[src/rtl/ex_mem_ctrl_stage.sv]
// ex_mem_ctrl_stage: pipeline glue for the ARM-PPU core.
//   - combinational PC incrementer (next_pc = pc_in + PC_INC, carry dropped)
//   - combinational control bubble mux (nop_sel forces all id_* to zero)
//   - EX/MEM pipeline register with synchronous active-high clear (Clr)
// Optional build macro: EX_MEM_HOLD_EN adds a mem_hold input that freezes
// the EX/MEM register. Clr still wins over mem_hold.
// There is no handshake here: every stage moves on every rising Clk edge.
// The register captures unconditionally unless it is cleared or held.
module ex_mem_ctrl_stage #(
    parameter int PC_WIDTH   = 8,
    parameter int PC_INC     = 4,
    parameter int DATA_WIDTH = 32
) (
    input  logic                  Clk,
    input  logic                  Clr,
`ifdef EX_MEM_HOLD_EN
    input  logic                  mem_hold,
`endif
    // PC incrementer
    input  logic [PC_WIDTH-1:0]   pc_in,
    output logic [PC_WIDTH-1:0]   next_pc,
    // control unit outputs and bubble select
    input  logic [3:0]            cu_alu_op,
    input  logic [1:0]            cu_am,
    input  logic                  cu_b_instr,
    input  logic                  cu_bl_instr,
    input  logic                  cu_s,
    input  logic                  cu_load_instr,
    input  logic                  cu_rf_enable,
    input  logic                  cu_size,
    input  logic                  cu_rw,
    input  logic                  cu_e,
    input  logic                  nop_sel,
    output logic [3:0]            id_alu_op,
    output logic [1:0]            id_am,
    output logic                  id_b_instr,
    output logic                  id_bl_instr,
    output logic                  id_s,
    output logic                  id_load_instr,
    output logic                  id_rf_enable,
    output logic                  id_size,
    output logic                  id_rw,
    output logic                  id_e,
    // EX stage inputs
    input  logic [DATA_WIDTH-1:0] ex_data,
    input  logic [DATA_WIDTH-1:0] ex_addr,
    input  logic [3:0]            ex_rd,
    input  logic                  ex_load_instr,
    input  logic                  ex_rf_enable,
    input  logic                  ex_size,
    input  logic                  ex_rw,
    input  logic                  ex_e,
    // MEM stage outputs
    output logic [DATA_WIDTH-1:0] mem_data,
    output logic [DATA_WIDTH-1:0] mem_addr,
    output logic [3:0]            mem_rd,
    output logic                  mem_load_instr,
    output logic                  mem_rf_enable,
    output logic                  mem_size,
    output logic                  mem_rw,
    output logic                  mem_e
);

    localparam logic [PC_WIDTH-1:0] PC_INC_W = PC_WIDTH'(PC_INC);

    // Next PC: modular add, the carry out is intentionally discarded.
    always_comb begin
        next_pc = pc_in + PC_INC_W;
    end

    // Bubble mux: a hazard turns the decoded instruction into an all-zero NOP.
    always_comb begin
        id_alu_op     = cu_alu_op;
        id_am         = cu_am;
        id_b_instr    = cu_b_instr;
        id_bl_instr   = cu_bl_instr;
        id_s          = cu_s;
        id_load_instr = cu_load_instr;
        id_rf_enable  = cu_rf_enable;
        id_size       = cu_size;
        id_rw         = cu_rw;
        id_e          = cu_e;
        if (nop_sel) begin
            id_alu_op     = 4'b0000;
            id_am         = 2'b00;
            id_b_instr    = 1'b0;
            id_bl_instr   = 1'b0;
            id_s          = 1'b0;
            id_load_instr = 1'b0;
            id_rf_enable  = 1'b0;
            id_size       = 1'b0;
            id_rw         = 1'b0;
            id_e          = 1'b0;
        end
    end

    logic [DATA_WIDTH-1:0] data_q, data_d;
    logic [DATA_WIDTH-1:0] addr_q, addr_d;
    logic [3:0]            rd_q, rd_d;
    logic                  load_q, load_d;
    logic                  rfen_q, rfen_d;
    logic                  size_q, size_d;
    logic                  rw_q, rw_d;
    logic                  e_q, e_d;

    // EX/MEM next state: capture the EX stage, or recirculate when held.
    always_comb begin
        data_d = ex_data;
        addr_d = ex_addr;
        rd_d   = ex_rd;
        load_d = ex_load_instr;
        rfen_d = ex_rf_enable;
        size_d = ex_size;
        rw_d   = ex_rw;
        e_d    = ex_e;
`ifdef EX_MEM_HOLD_EN
        if (mem_hold) begin
            data_d = data_q;
            addr_d = addr_q;
            rd_d   = rd_q;
            load_d = load_q;
            rfen_d = rfen_q;
            size_d = size_q;
            rw_d   = rw_q;
            e_d    = e_q;
        end
`endif
    end

    // EX/MEM register: synchronous clear has priority over capture/hold.
    always_ff @(posedge Clk) begin
        if (Clr) begin
            data_q <= '0;
            addr_q <= '0;
            rd_q   <= '0;
            load_q <= 1'b0;
            rfen_q <= 1'b0;
            size_q <= 1'b0;
            rw_q   <= 1'b0;
            e_q    <= 1'b0;
        end else begin
            data_q <= data_d;
            addr_q <= addr_d;
            rd_q   <= rd_d;
            load_q <= load_d;
            rfen_q <= rfen_d;
            size_q <= size_d;
            rw_q   <= rw_d;
            e_q    <= e_d;
        end
    end

    // Drive the MEM stage straight from the register.
    always_comb begin
        mem_data       = data_q;
        mem_addr       = addr_q;
        mem_rd         = rd_q;
        mem_load_instr = load_q;
        mem_rf_enable  = rfen_q;
        mem_size       = size_q;
        mem_rw         = rw_q;
        mem_e          = e_q;
    end

endmodule

[config.mk]
export PLATFORM = asap7
export DESIGN_NAME = ex_mem_ctrl_stage
export DESIGN_NICKNAME = d
export VERILOG_FILES = /design/src/rtl/ex_mem_ctrl_stage.sv
export SDC_FILE = /design/constraint.sdc
export NUM_CORES = 1
export LEC_CHECK = 0
export CORE_MARGIN = 3
export CORE_UTILIZATION = 32
export CORNER = BC
export CTS_CLUSTER_SIZE = 24
export DETAILED_ROUTE_END_ITERATION = 8
export DONT_BUFFER_PORTS = 1
export PLACE_DENSITY_LB_ADDON = 0.05
export SYNTH_ARGS = -nofsm -noshare
export SYNTH_HDL_FRONTEND = slang
export SYNTH_SLANG_ARGS = --single-unit
export TNS_END_PERCENT = 1
[constraint.sdc]
# times in ps, capacitances in fF
create_clock -name Clk -period 160 [get_ports Clk]
set_input_delay 24 -clock Clk [delete_from_list [all_inputs] [get_ports Clk]]
set_output_delay 24 -clock Clk [all_outputs]
set_load 1 [all_outputs]
==> flow_summary.toml, run 1 <==
[status]
status = "complete, but fails checks"
violations = "hold timing"

[critical_path]
critPathRequiredTime_ps = 136
crit_path_start_kind = "flop"
path_delay_family = "flip-flops"
cpPeakStageDelay_ps = 41
crit_path_end_kind = "output port"
worstSetupPathType = "reg -> out"
critical_path_buf_inv_count = 1
crit_path_top_delay_cell = "DFFHQNx1"
path_cells = "INVx1"
worst-path-max-fanout = 1
cp.arrival_ps = 98

[place]
io_buffers = 0
gp_congestion = 0.520
placed_cells = 322
dp_hpwl_um = 949
place_ws_ps = 47.5

[cells_and_area]
diodes = 0
utilization_pct = 51.0
nets = 560
area_delta_synth_final_pct = 52.3
drive_gt1_share_pct = 67.5
layout_common_cells = "BUFx2 (214), AND2x2 (87), INVx1 (75), DFFHQNx1 (73), INVx3 (4)"
final.fill_count = 525
fin_cells = 541
layout_commonest_cell = "BUFx2"

[global_routing]
grt.total_usage_pct = 4.87
grt_pass1_vias = 2344
grt.overflow.total = 0
grt_pass1_wl_um = 1480
grt_start_max_net_pins = 23

[synth]
synth-compound-area-share_pct = 0
synth_fp_nets = 353
yosysTopAreaCellShare_pct = 61.7
ys_ff_latch = 73
synth-seq-area-share_pct = 61.7
synth_area_leaders = "DFFHQNx1 (62%), AND2x2 (22%), INVx1 (9.5%), BUFx3 (1.8%), XOR2x1 (1.0%)"
synth_cell_types = 13
yosys_warnings = 1
synth_top_area_cell = "DFFHQNx1"
syn_area_um2 = 34.5
netlist_instances = 255
synth_comb_area_leader = "simple AND/OR/NAND/NOR gates"
synth_xor_xnor_area_share_pct = 2.41
yosys.area_share.simple_pct = 23.8
synthAdderAreaFrac_pct = 0
syn_avg_cell_area_um2 = 0.135

[timing]
setup_tns_ps = 0
fmax_ghz = 8.20
rsz0062_at_grt = "no"
hold_viol = 11
worst_slack_ps = 38.1
slew_headroom_pct = 82.2
worst_hold_slack_ps = -0.764
period_needed_ps = 122
report.final.slew_viol_count = 0
final.period_utilization_pct = 76.2
finalSetupViolCount = 0
worst_pin_slew_ps = 57.0

[power_and_ir_drop]
finalPower_w = 0.00136
p_sw_w = 0.000333
powerDensity_nw_per_um2 = 25900
p_leak_nw = 32.2
power_frac_comb_pct = 15.5
p_seq_share_pct = 52.6
p_int_w = 0.00103
pwr-share-clk_pct = 31.9
ir_worst_vdd_mv = 9.13
p_sw_share_pct = 24.5

[drt]
m2_length_um = 286
drcViolationCount = 0
drtPass1Iterations = 4
ant_nets = 0
wl_per_cell_um = 2.26
viasPerCell = 4.85
vias = 2623
m3WireLength_um = 447
drtIter0Drc = 72
wl_m4_um = 265
wl_um = 1220

[clock_tree]
path_clk_slew_ps = 29
clockBufferDepth = 2
cts_tree = "done"
numCtsBuffers = 9
post_cts_resized = 0
htree_levels = 3
cts_root_buffer = "BUFx2"
cts_num_sinks = 73

[die]
fp-row-count = 37
start_util_pct = 33.5
core_um2 = 103
fp.dieW_um = 16.4
fp.dieH_um = 16.4
io_pins = 193
fp.dieArea_um2 = 268

[hold_path]
hp-start = "ex_e"
hp-class = "in -> reg"
min_path_cells = 3
hold-path-endpoint = "mem_e$_SDFF_PP0_"

[run]
maxCapViolCount = 0
what timing repair did:
item	in CTS	in global routing
setup buffers	0	0
hold buffers	102	101
hold endpoints to repair	73	73
worst max-delay path by stage:
stage | to | start | depth (start not counted)
final | mem_data[6] | mem_data[6]$_SDFF_PP0_ | 1
after CTS | mem_data[10] | mem_data[10]$_SDFF_PP0_ | 1
after floorplan | id_alu_op[0] | nop_sel | 3
after global routing | mem_data[10] | mem_data[10]$_SDFF_PP0_ | 1
after global placement | mem_data[13]$_SDFF_PP0_ | Clr | 3
after detailed placement | mem_data[10]$_SDFF_PP0_ | Clr | 3
cell usage after synthesis (all sizes together):
cell,instances
AND3,1
AND5,1
BUF,10
AND4,1
NAND2,1
DFFHQN,73
XNOR2,1
XOR2,4
INV,76
AND2,87
cells by family after synthesis:
logic type / after synthesis
xor+xnor: 5
buf+inv: 86
flops: 73
simple gates: 91
power groups by stage:
stage	combinational, W	sequential, W	clock [W]
2_1_floorplan	0.0000921	0.000740	0
3_3_place_gp	0.000106	0.000740	0
3_5_place_dp	0.000106	0.000740	0
4_1_cts	0.000160	0.000716	0.000447
5_1_grt	0.000225	0.000718	0.000466
6_report	0.000211	0.000716	0.000434
metal layers:
metal | vias up | part of all wire [%] | GRT usage, %
M6 | 0 | 0 | 0
M2 | 1178 | 23 | 5.61
M3 | 220 | 37 | 7.26
M7 | - | 0 | 0
M4 | 127 | 22 | 6.91
M1 | 1098 | - | -
M5 | 0 | 18 | 5.33
tightest hold or removal path, stage by stage:
cell	delay, ps
BUFx2	10
AND2x2	12
BUFx2	12
metrics by stage:
step                      hold slack, ps  area [um^2]
after floorplan                     26.2         34.5
after global placement              26.3         36.2
after detailed placement            26.4         36.2
after CTS                          -26.6         45.2
after global routing               -5.10         52.5
final                             -0.764         52.5
state kept, by name, indices dropped and copies added, names as in the netlist:
| signal | count |
|---|---|
| mem_addr | 32 |
| mem_data | 32 |
| mem_rd | 4 |
| mem_e | 1 |
| mem_load_instr | 1 |
| mem_rf_enable | 1 |
| mem_rw | 1 |
| mem_size | 1 |
layout make-up:
type	instances	area (um^2)	area share, %
clock inverters	4	0.292	0.555
flip-flops and latches	73	21.3	40.5
inverters	76	3.34	6.36
clock buffers	12	1.24	2.36
multi-input cells	96	9.03	17.2
well taps	74	2.16	4.11
repair buffers	206	15.2	28.9
(Power assumes the default switching activity.)
==> run 2, diff against run 1 <==
Clock period 160 ps to 115 ps, I/O delays scaled along.
==> run 2 against run 1 <==
Effect of this change:
- the flow still finishes with violations (hold timing)
- sequential share of layout area up 0.34 points
- clock power up 16%
- utilization down 0.42 points
- final cell count down 0.55%
- via count down 2.1%
- power up 32%
- clock-buffer cell count up 1
- combinational power up 38%
- first-iteration DRC count down 50%
- critical endpoint is now mem_data[7]
==> flow_summary.toml, run 2 (synthesis gave the netlist of run 1 again) <==
[status]
status = "complete, but fails checks"
violations = "hold timing"

[timing]
finalSetupViolCount = 0
worst_slack_ps = 3.44
final.period_utilization_pct = 97.0
fmax_ghz = 8.96
rsz0062_at_grt = "yes"
worst_hold_slack_ps = -5.72
worst_pin_slew_ps = 55.4
slew_headroom_pct = 82.7
hold_viol = 23
report.final.slew_viol_count = 0
period_needed_ps = 112

[critical_path]
crit_path_end_kind = "output port"
path_cells = "INVx1"
critical_path_buf_inv_count = 1
path_delay_family = "flip-flops"
crit_path_top_delay_cell = "DFFHQNx1"
critPathRequiredTime_ps = 98
crit_path_start_kind = "flop"
worst-path-stages = 1
worstSetupPathType = "reg -> out"
cp-startpoint = "mem_data[7]$_SDFF_PP0_"
cp.arrival_ps = 94
worst-path-max-fanout = 1
cpPeakStageDelay_ps = 40

[clock_tree]
htree_levels = 3
post_cts_resized = 0
numCtsBuffers = 9
clockBufferDepth = 2
cts_tree = "done"
cts_num_sinks = 73
path_clk_slew_ps = 23
cts_root_buffer = "BUFx2"

[power_and_ir_drop]
finalPower_w = 0.00179
ir_worst_vdd_mv = 10.4
p_leak_nw = 31.8
powerDensity_nw_per_um2 = 34400

[hold_path]
hp-start = "ex_data[17]"
min_path_cells = 3
hp-class = "in -> reg"
hold-path-endpoint = "mem_data[17]$_SDFF_PP0_"

[global_routing]
grt_start_max_net_pins = 33
grt.total_usage_pct = 4.99
grt_pass1_wl_um = 1510
grt.overflow.total = 0
grt_pass1_vias = 2458

[die]
fp.dieArea_um2 = 268
core_um2 = 103
fp.dieW_um = 16.4
fp.dieH_um = 16.4
start_util_pct = 33.5
fp-row-count = 37
io_pins = 193

[cells_and_area]
diodes = 0
fin_cells = 538
multi_input_area_um2 = 9.03
seq_area_um2 = 21.3
area_delta_synth_final_pct = 51.0
layout_common_cells = "BUFx2 (214), AND2x2 (87), INVx1 (75), DFFHQNx1 (73)"
nets = 560
drive_gt1_share_pct = 67.2
layout_commonest_cell = "BUFx2"
final.fill_count = 495

[run]
maxCapViolCount = 0

[place]
io_buffers = 0
dp_hpwl_um = 955
placed_cells = 322
place_ws_ps = 29.8
gp_congestion = 0.522

[drt]
wl_um = 1200
wl_per_cell_um = 2.22
ant_nets = 0
viasPerCell = 4.77
drtPass1Iterations = 4
drcViolationCount = 0
drtIter0Drc = 36
vias = 2567
[run 2: changes by cell type in the layout (fill, tap and decap cells not counted)]
cell	previous run	this run
BUFx12	0	1
BUFx24	1	0
BUFx3	1	2
BUFx4f	0	1
BUFx6f	2	1
INVx3	4	0
[run 2: where the power goes]
part / total (W) / internal [W] / leakage, nW / switching [W]
clock: 0.000503 / 0.000205 / 0.794 / 0.000298
sequential: 0.000996 / 0.000982 / 11.6 / 0.0000144
combinational: 0.000292 / 0.000187 / 19.4 / 0.000105
total: 0.00179 / 0.00137 / 31.8 / 0.000417
[run 2: per-layer routing]
layer | vias up | wire (um) | track usage [%]
M1 | 1095 | - | -
M2 | 1129 | 278 | 5.75
M3 | 229 | 428 | 7.49
M4 | 114 | 269 | 6.71
M5 | 0 | 219 | 5.80
M6 | 0 | 0 | 0
M7 | - | 0 | 0
[run 2: repair_timing]
action / CTS / global route
endpoints found under the setup margin: 0 / 68
hold endpoints to repair: 73 / 73
hold buffers: 102 / 101
setup buffers: 0 / 0
[run 2: area by class of cell]
| cell class | count | area share, % |
|---|---|---|
| Sequential cell | 73 | 40.9 |
| Timing Repair Buffer | 206 | 29.0 |
| Multi-Input combinational cell | 96 | 17.3 |
| Inverter | 76 | 6.41 |
| Tap cell | 74 | 4.14 |
| Clock buffer | 13 | 2.21 |
[run 2: how the worst max path moves through the flow]
| stage | endpoint | slack [ps] |
|---|---|---|
| after floorplan | id_alu_op[0] | 32 |
| after CTS | mem_addr[11] | 1 |
| after global routing | mem_data[7] | -5 |
| final | mem_data[7] | 3 |
| after global placement | mem_rd[0]$_SDFF_PP0_ | 30 |
| after detailed placement | mem_addr[17]$_SDFF_PP0_ | 30 |
[run 2: stage by stage]
step | instance area [um^2] | util (%) | hold slack [ps] | setup TNS, ps
final | 52.1 | 50.5 | -5.72 | 0
after global routing | 52.1 | 50.5 | -11.1 | -148
after CTS | 44.7 | 43.4 | -32.4 | 0
after detailed placement | 36.1 | 35.1 | 19.6 | 0
after global placement | 36.1 | 35.1 | 19.5 | 0
after floorplan | 34.5 | - | 19.4 | 0
==> run 3, diff against run 2 <==
Clock period 115 ps to 135 ps, I/O delays scaled along.
==> run 3 against run 2 <==
Effect of this change:
- the flow still finishes with violations (hold timing)
- sequential power is 15% lower
- routed wire length is 0.42% higher
- clock power is 19% higher
- non-clock buffer count stayed put
- worst setup slack better by 15 ps
- critical path depth stayed put
- final area is 1.5% higher
- sequential share of layout area is 0.61 points lower
- via count is 3.4% higher
- worst hold slack better by 1.9 ps
- power is 5.3% lower
- largest cell class unchanged
- largest power group unchanged
- highest routed layer unchanged
==> flow_summary.toml, run 3 (synthesis gave the netlist of run 1 again) <==
[hold_path]
hp-class = "in -> reg"
hold-path-endpoint = "mem_e$_SDFF_PP0_"
min_path_cells = 3
hp-start = "ex_e"

[die]
core_um2 = 103
start_util_pct = 33.5
io_pins = 193
fp.dieH_um = 16.4
fp.dieW_um = 16.4
fp-row-count = 37
fp.dieArea_um2 = 268

[global_routing]
grt_pass1_wl_um = 1530
grt_pass1_vias = 2418
grt.total_usage_pct = 4.99
grt_start_max_net_pins = 24
grt.overflow.total = 0

[timing]
worst_hold_slack_ps = -3.80
finalSetupViolCount = 0
fmax_ghz = 8.60
worst_pin_slew_ps = 55.1
hold_viol = 16
report.final.slew_viol_count = 0
final.period_utilization_pct = 86.1
slew_headroom_pct = 82.8
period_needed_ps = 116
setup_tns_ps = 0
rsz0062_at_grt = "no"

[critical_path]
crit_path_end_kind = "output port"
cpPeakStageDelay_ps = 41
cp.arrival_ps = 96
path_delay_family = "flip-flops"
crit_path_top_delay_cell = "DFFHQNx1"
worst-path-max-fanout = 1
worstSetupPathType = "reg -> out"
path_cells = "INVx1"
crit_path_start_kind = "flop"
critPathRequiredTime_ps = 115
critical_path_buf_inv_count = 1

[cells_and_area]
final_cell_area_um2 = 52.9
utilization_pct = 51.3
area_delta_synth_final_pct = 53.3
nets = 560
drive_gt1_share_pct = 67.4
diodes = 0
layout_common_cells = "BUFx2 (214), AND2x2 (87), INVx1 (75), DFFHQNx1 (73), BUFx6f (3)"
layout_commonest_cell = "BUFx2"

[place]
dpl-instance-area_um2 = 36.2
dp_hpwl_um = 952
gp_congestion = 0.518
io_buffers = 0

[status]
violations = "hold timing"
status = "complete, but fails checks"

[clock_tree]
numCtsBuffers = 9
htree_levels = 3
post_cts_resized = 0
cts_num_sinks = 73
cts_root_buffer = "BUFx2"
clockBufferDepth = 2
path_clk_slew_ps = 26
cts_tree = "done"
postCtsSetupBuffers = 0

[run]
maxCapViolCount = 0

[power_and_ir_drop]
p_leak_nw = 32.7
powerDensity_nw_per_um2 = 32100
ir_worst_vdd_mv = 11.8

[drt]
drcViolationCount = 0
vias = 2655
wl_um = 1200
drtPass1Iterations = 4
drtIter0Drc = 69
viasPerCell = 4.92
ant_nets = 0
wl_per_cell_um = 2.22
## run 3: cell type report
class,count,area [um^2]
inverters,76,3.34
repair buffers,206,15.2
fillers,508,50.2
multi-input cells,96,9.03
well taps,74,2.16
clock buffers,15,1.82
flip-flops and latches,73,21.3
## run 3: worst max-delay path by stage
stage | start | to | slack [ps] | cells past startpoint
3_3_place_gp | Clr | mem_rd[0]$_SDFF_PP0_ | 36 | 3
2_1_floorplan | nop_sel | id_alu_op[0] | 46 | 3
6_report | mem_data[6]$_SDFF_PP0_ | mem_data[6] | 19 | 1
5_1_grt | mem_addr[3]$_SDFF_PP0_ | mem_addr[3] | 11 | 1
3_5_place_dp | Clr | mem_rd[2]$_SDFF_PP0_ | 36 | 3
4_1_cts | mem_data[12]$_SDFF_PP0_ | mem_data[12] | 15 | 1
## run 3: per-layer routing
layer	global-route usage [%]	routed length, um	up-vias
M4	6.53	267	135
M1	-	-	1097
M7	0	0	-
M6	0	0	0
M5	5.86	225	0
M3	7.43	422	234
M2	5.89	284	1189
## run 3: power breakdown
group	internal [W]	switching (W)	total [W]
combinational	0.000160	0.0000895	0.000250
sequential	0.000836	0.0000122	0.000848
clock	0.000322	0.000275	0.000597
## run 3: repair_timing
item | CTS | global route
endpoints found under the setup margin | 0 | 0
hold endpoints to repair | 73 | 73
hold buffers | 102 | 101
## run 3: metrics by stage
stage | hold slack (ps) | setup slack [ps] | total power (W) | cells
2_1_floorplan | 22.4 | 45.9 | 0.000986 | 255
5_1_grt | -7.89 | 10.7 | 0.00175 | 540
3_3_place_gp | 22.5 | 36.4 | 0.00100 | 322
4_1_cts | -30.8 | 15.4 | 0.00165 | 439
6_report | -3.80 | 18.7 | 0.00170 | 540
3_5_place_dp | 22.6 | 36.5 | 0.00100 | 322
## run 3: worst min-delay path: stages
cell	delay (ps)
BUFx2	10
AND2x2	12
BUFx2	12
